### config.mk
export PLATFORM = asap7
export DESIGN_NAME = occupancy_display_scanner
export DESIGN_NICKNAME = d
export VERILOG_FILES = /design/src/rtl/hector_display_pkg.sv /design/src/rtl/occupancy_colour_map.sv /design/src/rtl/occupancy_display_scanner.sv
export SDC_FILE = /design/constraint.sdc
export NUM_CORES = 1
export LEC_CHECK = 0
export ABC_CLOCK_PERIOD_IN_PS = 548
export BUFFER_PORTS_ARGS = -buffer_cell BUFx3_ASAP7_75t_R
export CORE_ASPECT_RATIO = 0.9
export CORE_MARGIN = 1
export CORE_UTILIZATION = 30
export CORNER = TC
export DETAILED_ROUTE_END_ITERATION = 8
export PLACE_DENSITY = 0.49
export RECOVER_POWER = 50
export SKIP_LAST_GASP = 1
export SLEW_MARGIN = 30
export SYNTH_ARGS = -nofsm -noshare
export SYNTH_HDL_FRONTEND = slang
export SYNTH_HIERARCHICAL = 1
export SYNTH_MINIMUM_KEEP_SIZE = 0
export SYNTH_SLANG_ARGS = --single-unit
### constraint.sdc
# times in ps, capacitances in fF
create_clock -name clock -period 548 [get_ports clock]
set_input_delay 109.6 -clock clock [delete_from_list [all_inputs] [get_ports clock]]
set_output_delay 109.6 -clock clock [all_outputs]
set_load 3 [all_outputs]
### src/rtl/hector_display_pkg.sv
// Shared definitions for the occupancy display path.
// - display_state_t: scanner FSM states.
// - COLOUR_*: 3-bit {R,G,B} plot colours for free / occupied / unknown cells.
// - GRID_W / GRID_H: grid dimensions shared with the occupancy and bresenham blocks.
package hector_display_pkg;

    localparam int GRID_W = 160;
    localparam int GRID_H = 120;

    localparam logic [2:0] COLOUR_FREE    = 3'b111;
    localparam logic [2:0] COLOUR_OCC     = 3'b000;
    localparam logic [2:0] COLOUR_UNKNOWN = 3'b001;

    typedef enum logic [2:0] {
        IDLE,
        REQUEST,
        SCAN,
        DRAIN,
        DONE
    } display_state_t;

endpackage

### src/rtl/occupancy_colour_map.sv
// Combinational log-odds to colour mapping.
// Ports:
//   data    in   DATA_W  unsigned log-odds cell value (128 = unknown)
//   colour  out  3       COLOUR_FREE below FREE_TH, COLOUR_OCC at/above OCC_TH,
//                        COLOUR_UNKNOWN in between
module occupancy_colour_map
    import hector_display_pkg::*;
#(
    parameter int                DATA_W  = 8,
    parameter logic [DATA_W-1:0] FREE_TH = DATA_W'(96),
    parameter logic [DATA_W-1:0] OCC_TH  = DATA_W'(160)
) (
    input  logic [DATA_W-1:0] data,
    output logic [2:0]        colour
);

    always_comb begin
        if (data < FREE_TH) begin
            colour = COLOUR_FREE;
        end else if (data >= OCC_TH) begin
            colour = COLOUR_OCC;
        end else begin
            colour = COLOUR_UNKNOWN;
        end
    end

endmodule

### src/rtl/occupancy_display_scanner.sv
// Rasters the whole occupancy grid on request and plots one pixel per cell.
// Ownership of the occupancy index path is negotiated with grid_request/grid_grant;
// losing it mid-frame rewinds the raster so no cell is skipped or plotted twice.
//
// state   | meaning
// --------+-----------------------------------------------------------
// IDLE    | waiting for start
// REQUEST | asking for the index path, waiting for grant and !busy
// SCAN    | issuing one cell address per cycle in raster order
// DRAIN   | no new issues, waiting for in-flight reads to plot
// DONE    | one-cycle frame_done
//
// Ports:
//   clock, reset_n   system clock, asynchronous active-low reset
//   start            one-cycle frame request, ignored while busy
//   grid_grant       index path granted to the display
//   occupancy_busy   occupancy module busy, reads not allowed
//   occupancy_data   cell value, valid READ_LAT cycles after the index
//   grid_request     index path requested (REQUEST/SCAN/DRAIN)
//   x_display/y_display  read index, held outside SCAN
//   vga_x/vga_y/vga_colour/vga_plot  pixel write, zero when not plotting
//   busy             frame in progress
//   frame_done       one-cycle pulse after the last plot
module occupancy_display_scanner #(
    parameter int                GRID_W   = hector_display_pkg::GRID_W,
    parameter int                GRID_H   = hector_display_pkg::GRID_H,
    parameter int                X_W      = 8,
    parameter int                Y_W      = 7,
    parameter int                DATA_W   = 8,
    parameter int                READ_LAT = 1,
    parameter logic [DATA_W-1:0] FREE_TH  = DATA_W'(96),
    parameter logic [DATA_W-1:0] OCC_TH   = DATA_W'(160)
) (
    input  logic              clock,
    input  logic              reset_n,
    input  logic              start,
    input  logic              grid_grant,
    input  logic              occupancy_busy,
    input  logic [DATA_W-1:0] occupancy_data,
    output logic              grid_request,
    output logic [X_W-1:0]    x_display,
    output logic [Y_W-1:0]    y_display,
    output logic [X_W-1:0]    vga_x,
    output logic [Y_W-1:0]    vga_y,
    output logic [2:0]        vga_colour,
    output logic              vga_plot,
    output logic              busy,
    output logic              frame_done
);

    import hector_display_pkg::*;

    localparam logic [X_W-1:0] X_LAST = X_W'(GRID_W - 1);
    localparam logic [Y_W-1:0] Y_LAST = Y_W'(GRID_H - 1);

    display_state_t state, state_nxt;

    logic [X_W-1:0] cnt_x, x_hold;
    logic [Y_W-1:0] cnt_y, y_hold;

    // Read pipeline: index 0 is the newest issue, READ_LAT-1 lines up with occupancy_data.
    logic [READ_LAT-1:0] pipe_v;
    logic [X_W-1:0]      pipe_x [READ_LAT];
    logic [Y_W-1:0]      pipe_y [READ_LAT];

    logic           grant_lost;
    logic           issue;
    logic           last_cell;
    logic           plot;
    logic           older_pending;
    logic           rw_valid;
    logic [X_W-1:0] rw_x;
    logic [Y_W-1:0] rw_y;
    logic [2:0]     map_colour;

    assign grant_lost = ((state == SCAN) || (state == DRAIN)) && (!grid_grant || occupancy_busy);
    assign issue      = (state == SCAN) && !grant_lost;
    assign last_cell  = (cnt_x == X_LAST) && (cnt_y == Y_LAST);
    assign plot       = pipe_v[READ_LAT-1] && !grant_lost;

    // Oldest valid in-flight entry: the highest valid index wins.
    always_comb begin
        rw_valid      = 1'b0;
        rw_x          = cnt_x;
        rw_y          = cnt_y;
        older_pending = 1'b0;
        for (int i = 0; i < READ_LAT; i++) begin
            if (pipe_v[i]) begin
                rw_valid = 1'b1;
                rw_x     = pipe_x[i];
                rw_y     = pipe_y[i];
            end
        end
        for (int i = 0; i < READ_LAT - 1; i++) begin
            older_pending = older_pending | pipe_v[i];
        end
    end

    always_ff @(posedge clock or negedge reset_n) begin
        if (!reset_n) begin
            state <= IDLE;
        end else begin
            state <= state_nxt;
        end
    end

    always_comb begin
        state_nxt    = state;
        grid_request = 1'b0;
        busy         = 1'b1;
        frame_done   = 1'b0;
        case (state)
            IDLE: begin
                busy = 1'b0;
                if (start) begin
                    state_nxt = REQUEST;
                end
            end
            REQUEST: begin
                grid_request = 1'b1;
                if (grid_grant && !occupancy_busy) begin
                    state_nxt = SCAN;
                end
            end
            SCAN: begin
                grid_request = 1'b1;
                if (grant_lost) begin
                    state_nxt = REQUEST;
                end else if (last_cell) begin
                    state_nxt = DRAIN;
                end
            end
            DRAIN: begin
                grid_request = 1'b1;
                if (grant_lost) begin
                    state_nxt = REQUEST;
                end else if (!older_pending) begin
                    state_nxt = DONE;
                end
            end
            DONE: begin
                frame_done = 1'b1;
                state_nxt  = IDLE;
            end
            default: begin
                state_nxt = IDLE;
            end
        endcase
    end

    // Raster counter: cleared on a new frame, rewound on grant loss, held on the last cell.
    always_ff @(posedge clock or negedge reset_n) begin
        if (!reset_n) begin
            cnt_x <= '0;
            cnt_y <= '0;
        end else if ((state == IDLE) && start) begin
            cnt_x <= '0;
            cnt_y <= '0;
        end else if (grant_lost) begin
            if (rw_valid) begin
                cnt_x <= rw_x;
                cnt_y <= rw_y;
            end
        end else if (issue && !last_cell) begin
            if (cnt_x == X_LAST) begin
                cnt_x <= '0;
                cnt_y <= cnt_y + Y_W'(1);
            end else begin
                cnt_x <= cnt_x + X_W'(1);
            end
        end
    end

    always_ff @(posedge clock or negedge reset_n) begin
        if (!reset_n) begin
            x_hold <= '0;
            y_hold <= '0;
        end else if (state == SCAN) begin
            x_hold <= cnt_x;
            y_hold <= cnt_y;
        end
    end

    always_ff @(posedge clock or negedge reset_n) begin
        if (!reset_n) begin
            pipe_v <= '0;
            for (int i = 0; i < READ_LAT; i++) begin
                pipe_x[i] <= '0;
                pipe_y[i] <= '0;
            end
        end else if (grant_lost) begin
            pipe_v <= '0;
        end else begin
            pipe_v[0] <= issue;
            pipe_x[0] <= cnt_x;
            pipe_y[0] <= cnt_y;
            for (int i = 1; i < READ_LAT; i++) begin
                pipe_v[i] <= pipe_v[i-1];
                pipe_x[i] <= pipe_x[i-1];
                pipe_y[i] <= pipe_y[i-1];
            end
        end
    end

    occupancy_colour_map #(
        .DATA_W  (DATA_W),
        .FREE_TH (FREE_TH),
        .OCC_TH  (OCC_TH)
    ) u_colour_map (
        .data   (occupancy_data),
        .colour (map_colour)
    );

    assign x_display  = (state == SCAN) ? cnt_x : x_hold;
    assign y_display  = (state == SCAN) ? cnt_y : y_hold;
    assign vga_plot   = plot;
    assign vga_x      = plot ? pipe_x[READ_LAT-1] : '0;
    assign vga_y      = plot ? pipe_y[READ_LAT-1] : '0;
    assign vga_colour = plot ? map_colour : 3'b000;

endmodule
==> flow_summary.ini, run 1 <==
[setup_path]
cp-start-kind = register
crit_family = flip-flops
slowest_stage = DFFASRHQNx1
critPathBufInv = 2
arrival_ps = 353
crit_path_end_kind = primary output
critPathMaxFanout = 14
criticalPathCategory = reg -> out
cpPeakStageDelay_ps = 91
required_ps = 438
critical_path.cell_chain = OA211x2 > OR2x2 > INVx1 > AND2x2 > BUFx3

[timing]
fin_crit_ps = 462.4
report.final.slew_viol_count = 0
rsz0062_at_grt = no
fmax_mhz = 2162
skew_ps = 3.996
tightest_slew_ps = 223.7
setup_viol = 0
hold_violations = 0
max_slew_margin = 0.3008
fin_crit_sh = 0.8439
fin_tns_setup_ps = 0

[detailed_routing]
wl_um = 800
num_vias = 2703
drc = 0
drt-initial-drc-count = 70
vias_per_cell = 6.171
ant_nets = 0
wl_per_cell_um = 1.826
firstDrtPassIters = 3

[die]
ioPinCount = 50
start_util = 0.3064
fp-row-count = 40
dieArea_um2 = 183.7
die_w_um = 14.17
die_h_um = 12.96
core_um2 = 130.6

[clocking]
cts_buffers = 5
clockRootBuffer = BUFx4
cts_setup_buffers = 0
clock_path_buffers = 2
cts_tree = done
clock-sinks = 49
ctsHoldBuffers = 0
htreeDepth = 2
clkLatencyLatePin_ps = 59
postCtsResizedCells = 0
clk_pin_slew_ps = 26

[yosys]
synth_top_area_cell = DFFASRHQNx1
async_flop_share = 1.000
avgSynthCellArea_um2 = 0.1450
synth_top_area_frac = 0.4641
synthFlopType = DFFASRHQNx1
synth.distinct_cells = 29
netlist_instances = 276
synth_seq_cells = 49
synth_commonest_cells = DFFASRHQNx1 (49), OA21x2 (33), NAND2x1 (31)
yosysMostFrequentCell = DFFASRHQNx1
synth-seq-area-share = 0.4641
synth_warnings = 33
syn_area_um2 = 40.02
ys_top_cells_by_area = DFFASRHQNx1 (46%), OA21x2 (8.4%), NAND2x1 (6.8%)

[place]
dp_hpwl_um = 567.5
port_buffers = 44
gp_congestion = 0.5016

[pwr]
total_power_mw = 0.5085
vdd_drop_max_uv = 1839
leakagePower_nw = 34.38
p_per_area_nw_per_um2 = 10680

[grt]
first_global_vias = 2605
grtUsageTotal = 0.05536
grt_max_degree = 50
gr-total-overflow = 0
grt_pass1_wl_mm = 1.292

[finish]
utilization = 0.3645
area_growth_pct = 18.98
antenna_cells = 0
nets = 370
drive_gt1_frac = 0.3408

[status]
status = finished, final reports clean

[run]
max-cap-violations = 0

[hold_path]
min_path_type = reg -> reg
==> layout by cell type, fill, tap and decap left out, drive strengths merged <==
cell       synthesis  routed
OAI21              8       8
OR2                1       1
AND3               9       9
NOR3               1       1
OA211              7       7
NAND2             31      31
XNOR2              4       4
OA21              33      33
OR3                9       9
AOI21             17      17
NOR2              19      19
OR5                2       2
TIEHI              1      49
AOI211             1       1
AO21              14      14
AND4               1       1
AND5               2       2
AO211              1       1
AO32               3       3
AND2              17      17
XOR2               1       1
OR4                2       2
INV               20      20
BUF               23      57
DFFASRHQN         49      49
==> metal layers <==
layer | GRT usage | routed length [um]
M2 | 0.1261 | 336
M3 | 0.1117 | 398
M4 | 0.01952 | 41
M5 | 0.01335 | 23
M6 | 0 | 0
M7 | 0 | 0
==> area by class of cell <==
| type | count | area (um^2) |
|---|---|---|
| clock buffers | 8 | 1.064 |
| inverters | 20 | 0.8748 |
| tie cells | 49 | 2.143 |
| repair buffers | 49 | 4.272 |
| well taps | 80 | 2.333 |
| multi-input cells | 183 | 18.36 |
| flip-flops and latches | 49 | 18.57 |
| fillers | 675 | 83.02 |
==> flip-flops by register name (all words and copies together), names as in the netlist <==
register and flops:
cnt_x 8, cnt_y 7, pipe_v 1, pipe_x 8, pipe_y 7, state 3
x_hold 8, y_hold 7
==> cells by family (layout without fill, tap and decap cells) <==
family,count (synthesis),after routing,synth area share
AOI/OAI and AO/OA,84,84,0.2273
xor gates and xnor gates,5,5,0.02004
buffers and inverters,43,77,0.07614
DFF,49,49,0.4641
other,1,49,0.001093
and+or+nand+nor,94,94,0.2113
==> where the power goes <==
part / switching (mW) / internal (mW)
logic: 0.0971 / 0.114
registers: 0.0541 / 0.173
clock network: 0.0339 / 0.0364
==> worst register-to-register path, stage by stage (launching register included) <==
cell and delay [ps]:
DFFASRHQNx1 94, OR5x1 78, OR4x1 53, OAI21x1 29, AO32x1 86, NOR3x1 37, AO21x2 31
==> path summary, 6_finish.rpt <==
check / start / to / slack, ps / cells past startpoint
setup / recovery: state[2]$_DFFE_PN0P_ / vga_colour[0] / 86 / 5
hold / removal: y_hold[1]$_DFF_PN0_ / y_hold[1]$_DFF_PN0_ / 54 / 1
setup reg to reg: cnt_x[1]$_DFFE_PN0P_ / cnt_y[5]$_DFFE_PN0P_ / 137 / 6
hold reg to reg: y_hold[1]$_DFF_PN0_ / y_hold[1]$_DFF_PN0_ / 54 / 1
max in group asynchronous: reset_n / pipe_y[4]$_DFFE_PN0N_ / 413 / 1
min in group asynchronous: reset_n / x_hold[3]$_DFF_PN0_ / 91 / 1
==> stage by stage <==
stage / setup slack [ps] / instances / hold slack [ps] / instance area [um^2]
4_1_cts: 65.92 / 436 / 54.94 / 47.46
3_5_place_dp: 118.4 / 428 / 55.66 / 46.39
2_1_floorplan: 170.7 / 324 / 63.27 / 42.12
3_3_place_gp: 118.4 / 428 / 55.33 / 46.39
5_1_grt: 62.53 / 438 / 56.22 / 47.62
6_report: 85.56 / 438 / 54.31 / 47.62
(Power assumes the default switching activity.)
==> run 2: changes to the inputs <==
--- a/config.mk
+++ b/config.mk
@@ -5,7 +5,7 @@
 export SDC_FILE = /design/constraint.sdc
 export NUM_CORES = 1
 export LEC_CHECK = 0
-export ABC_CLOCK_PERIOD_IN_PS = 548
+export ABC_CLOCK_PERIOD_IN_PS = 480
 export BUFFER_PORTS_ARGS = -buffer_cell BUFx3_ASAP7_75t_R
 export CORE_ASPECT_RATIO = 0.9
 export CORE_MARGIN = 1
==> constraint.sdc (replaced) <==
# times in ps, capacitances in fF
create_clock -name clock -period 480 [get_ports clock]
set_input_delay 96 -clock clock [delete_from_list [all_inputs] [get_ports clock]]
set_output_delay 96 -clock clock [all_outputs]
set_load 3 [all_outputs]
==> flow_summary.ini, run 2 (synthesis gave the netlist of run 1 again) <==
[status]
status = finished, final reports clean

[setup_path]
arrival_ps = 358
crit_path_end_kind = primary output
criticalPathCategory = reg -> out
cp-start-kind = register
critPathMaxFanout = 14
required_ps = 384

[detailed_routing]
wl_m2_um = 331
vias_per_cell = 6.364
num_vias = 2781
wl_per_cell_um = 1.876
wl_um = 820
routed-wl-m4_um = 47
ant_nets = 0
top_layer = M5
drc = 0
firstDrtPassIters = 2
drt-initial-drc-count = 78
m3WireLength_um = 418

[grt]
first_global_vias = 2617
grtUsageTotal = 0.05665
grt_pass1_wl_mm = 1.314
grt_max_degree = 50
gr-total-overflow = 0

[place]
gp_congestion = 0.4993
dpl.cell_count = 430
dp_hpwl_um = 571.7
dp_slack_ps = 77.94
port_buffers = 44

[timing]
rsz0062_at_grt = no
fin_tns_setup_ps = 0
tightest_slew_ps = 224.2
hold_violations = 0
fin_crit_sh = 0.9462
skew_ps = 3.622
fin_crit_ps = 454.2
fmax_mhz = 2202
report.final.slew_viol_count = 0
final.setup.worst_slack_ps = 25.85
setup_viol = 0
max_slew_margin = 0.2993

[die]
die_w_um = 14.17
core_um2 = 130.6
ioPinCount = 50
fp-row-count = 40
die_h_um = 12.96
dieArea_um2 = 183.7
start_util = 0.3064

[finish]
multi_input_area_um2 = 18.36
utilization = 0.3619
mostFrequentLayoutCells = DFFASRHQNx1 (49), TIEHIx1 (49), BUFx3 (46)
fill_cells = 688
area_growth_pct = 18.14
nets = 370
fin_cells = 437
top_regs = cnt_x (8), pipe_x (8), x_hold (8)
area.sequential_um2 = 18.57
drive_gt1_frac = 0.3389
antenna_cells = 0

[clocking]
clock-sinks = 49
cts_tree = done
clk_pin_slew_ps = 26
cts_buffers = 5
clock_path_buffers = 2
htreeDepth = 2
postCtsResizedCells = 0
clkLatencyLatePin_ps = 58
ctsHoldBuffers = 0
cts_setup_buffers = 0
clockRootBuffer = BUFx4

[hold_path]
min_path_type = reg -> reg

[pwr]
p_per_area_nw_per_um2 = 12000
vdd_drop_max_uv = 1817
total_power_mw = 0.5672
leakagePower_nw = 33.72

[run]
max-cap-violations = 0
## run 2: changes by cell type in the layout (fill, tap and decap cells not counted)
cell	delta
BUFx8	-1
BUFx6f	-1
BUFx2	-1
BUFx3	+3
BUFx10	-1
## run 2: metrics by stage
stage	instance area, um^2	hold WS [ps]
finish	47.28	54.98
global route	47.28	57.79
CTS	47.33	55.38
detailed placement	46.57	56.07
global placement	46.57	55.85
floorplan	42.12	63.27
## run 2: layer usage
layer	vias up	GRT usage
M7	-	0
M6	0	0
M5	0	0.01312
M4	33	0.01864
M3	112	0.1175
M2	1605	0.1270
M1	1031	-
## run 2: final cells by class
class,instances,share of cell area
Clock buffer,7,0.01603
Inverter,20,0.01850
Multi-Input combinational cell,183,0.3882
Sequential cell,49,0.3928
Tap cell,80,0.04934
Tie cell,49,0.04533
Timing Repair Buffer,49,0.08973
## run 2: worst paths after layout
check,to,depth (start not counted),slack [ps],from
worst min-delay path,y_hold[4]$_DFF_PN0_,1,55,y_hold[4]$_DFF_PN0_
worst max register to register,cnt_y[5]$_DFFE_PN0P_,6,73,cnt_x[0]$_DFFE_PN0P_
worst max-delay path,vga_colour[1],6,26,state[1]$_DFFE_PN0P_
max in group asynchronous,state[0]$_DFFE_PN0P_,1,357,reset_n
min in group asynchronous,x_hold[3]$_DFF_PN0_,1,79,reset_n
worst min register to register,y_hold[4]$_DFF_PN0_,1,55,y_hold[4]$_DFF_PN0_
## run 2: critical path: stages (launching register included)
cell         delay [ps]
DFFASRHQNx1          82
INVx1                26
OA211x2              44
OR2x2                54
INVx1                41
AND2x2               30
BUFx3                20
## run 2: where the power goes
group          internal [mW]  switching [mW]
clock                 0.0280          0.0381
combinational          0.131           0.114
sequential             0.198          0.0582
total                  0.357           0.211
==> run 3: changes to the inputs <==
--- a/config.mk
+++ b/config.mk
@@ -5,14 +5,15 @@
 export SDC_FILE = /design/constraint.sdc
 export NUM_CORES = 1
 export LEC_CHECK = 0
-export ABC_CLOCK_PERIOD_IN_PS = 480
+export ABC_CLOCK_PERIOD_IN_PS = 380
 export BUFFER_PORTS_ARGS = -buffer_cell BUFx3_ASAP7_75t_R
 export CORE_ASPECT_RATIO = 0.9
 export CORE_MARGIN = 1
 export CORE_UTILIZATION = 30
 export CORNER = TC
 export DETAILED_ROUTE_END_ITERATION = 8
-export PLACE_DENSITY = 0.49
+export GPL_TIMING_DRIVEN = 0
+export PLACE_DENSITY = 0.5
 export RECOVER_POWER = 50
 export SKIP_LAST_GASP = 1
 export SLEW_MARGIN = 30
==> constraint.sdc (replaced) <==
# times in ps, capacitances in fF
create_clock -name clock -period 380 [get_ports clock]
set_input_delay 76 -clock clock [delete_from_list [all_inputs] [get_ports clock]]
set_output_delay 76 -clock clock [all_outputs]
set_load 3 [all_outputs]
==> flow_summary.ini, run 3 (synthesis gave the netlist of run 1 again) <==
[setup_path]
criticalPathCategory = reg -> out
critical_path.cell_chain = BUFx6f > INVx1 > OR3x1 > BUFx6f > BUFx12f > NAND2x1 > OA21x2 > BUFx3
cpPeakStageDelay_ps = 62
slowest_stage = DFFASRHQNx1
critPathMaxFanout = 10
required_ps = 304
cp-start-kind = register
arrival_ps = 292
crit_path_end_kind = primary output
cpMostUsedCell = BUFx6f

[timing]
hold_violations = 0
max_slew_margin = 0.2884
rsz0062_at_grt = no
tightest_slew_ps = 227.7
report.final.slew_viol_count = 0
fin_tns_setup_ps = 0
fmax_mhz = 2718
setup_viol = 0
final.setup.worst_slack_ps = 12.03
holdWs_ps = 41.96
fin_crit_ps = 368.0
skew_ps = 3.433
fin_crit_sh = 0.9683

[grt]
grt_pass1_wl_mm = 1.430
grt_max_degree = 50
grtUsageTotal = 0.06367
first_global_vias = 2721
gr-total-overflow = 0

[detailed_routing]
drt-initial-drc-count = 67
num_vias = 2902
ant_nets = 0
firstDrtPassIters = 3
drc = 0
wl_per_cell_um = 1.989
vias_per_cell = 6.241
wl_um = 925

[pwr]
leakagePower_nw = 40.60
p_per_area_nw_per_um2 = 14650
vdd_drop_max_uv = 2845

[clocking]
clockRootBuffer = BUFx4
htreeDepth = 2
clkLatencyLatePin_ps = 60
clock_path_buffers = 2
clk_pin_slew_ps = 26
clock-sinks = 49
cts_buffers = 5
cts_tree = done

[place]
port_buffers = 44
dp_slack_ps = 5.246
gp_congestion = 0.5135
dp_hpwl_um = 664.1

[run]
max-cap-violations = 0

[finish]
final_common_cell = BUFx3
drive_gt1_frac = 0.3896
antenna_cells = 0
mostFrequentLayoutCells = BUFx3 (51), DFFASRHQNx1 (49), TIEHIx1 (49)
nets = 397
top_regs = cnt_x (8), pipe_x (8), x_hold (8)
area_growth_pct = 25.94

[hold_path]
min_path_type = in -> reg

[die]
core_um2 = 130.6
fp-row-count = 40
die_w_um = 14.17
die_h_um = 12.96
ioPinCount = 50
start_util = 0.3064
dieArea_um2 = 183.7

[status]
status = finished, final reports clean
[run 3: changes by cell type in the layout (fill, tap and decap cells not counted), sizes merged]
cell	delta
BUF	+28
[run 3: stage by stage]
stage                     utilization  instances  instance area [um^2]  power, mW
after CTS                      0.3810        459                 49.78     0.7421
after floorplan                     -        324                 42.12     0.5801
after detailed placement       0.3698        448                 48.30     0.6589
final                          0.3858        465                 50.40     0.7382
after global routing           0.3858        465                 50.40     0.7660
after global placement         0.3698        448                 48.30     0.6578
[run 3: worst paths after layout]
check,endpoint,startpoint,cells past startpoint,slack [ps]
min in group asynchronous,x_hold[5]$_DFF_PN0_,reset_n,1,61
worst min register to register,y_hold[4]$_DFF_PN0_,y_hold[4]$_DFF_PN0_,1,54
worst max register to register,cnt_y[4]$_DFFE_PN0P_,cnt_x[0]$_DFFE_PN0P_,10,21
worst max-delay path,x_display[3],state[2]$_DFFE_PN0P_,8,12
worst min-delay path,state[2]$_DFFE_PN0P_,grid_grant,2,42
max in group asynchronous,pipe_y[1]$_DFFE_PN0N_,reset_n,1,279
[run 3: power by group]
| part | internal (mW) | leakage, nW | switching [mW] |
|---|---|---|---|
| combinational | 0.181 | 31.1 | 0.174 |
| clock | 0.0317 | 0.801 | 0.0504 |
| sequential | 0.250 | 8.66 | 0.0510 |
| total | 0.463 | 40.6 | 0.275 |
[run 3: what timing repair did]
| action | CTS | global route |
|---|---|---|
| pin swaps | 1 | 0 |
| cloned | 1 | 0 |
| gates resized for setup | 16 | 3 |
| setup endpoints to repair | 34 | 21 |
| hold buffers | 0 | 0 |
| hold endpoints to repair | 0 | 0 |
| setup buffers | 3 | 6 |
[run 3: final cells by class]
type	count	area (um^2)
clock buffers	8	0.7290
flip-flops and latches	49	18.57
inverters	20	0.8894
multi-input cells	183	18.44
plain buffers	22	2.581
tie cells	49	2.143
repair buffers	54	4.709
well taps	80	2.333
fillers	706	80.23
[run 3: layer usage]
metal | GRT usage | wire, um | vias to the layer above
M1 | - | - | 1086
M2 | 0.1485 | 394 | 1675
M3 | 0.1254 | 452 | 104
M4 | 0.01908 | 48 | 37
M5 | 0.01910 | 30 | 0
M6 | 0 | 0 | 0
M7 | 0 | 0 | -
[run 3: worst max-delay path, delay by kind of cell (launching register included)]
kind	cells	cell delay, ps
compound gates	1	24
simple gates	2	43
buf+inv	5	99
flops	1	62
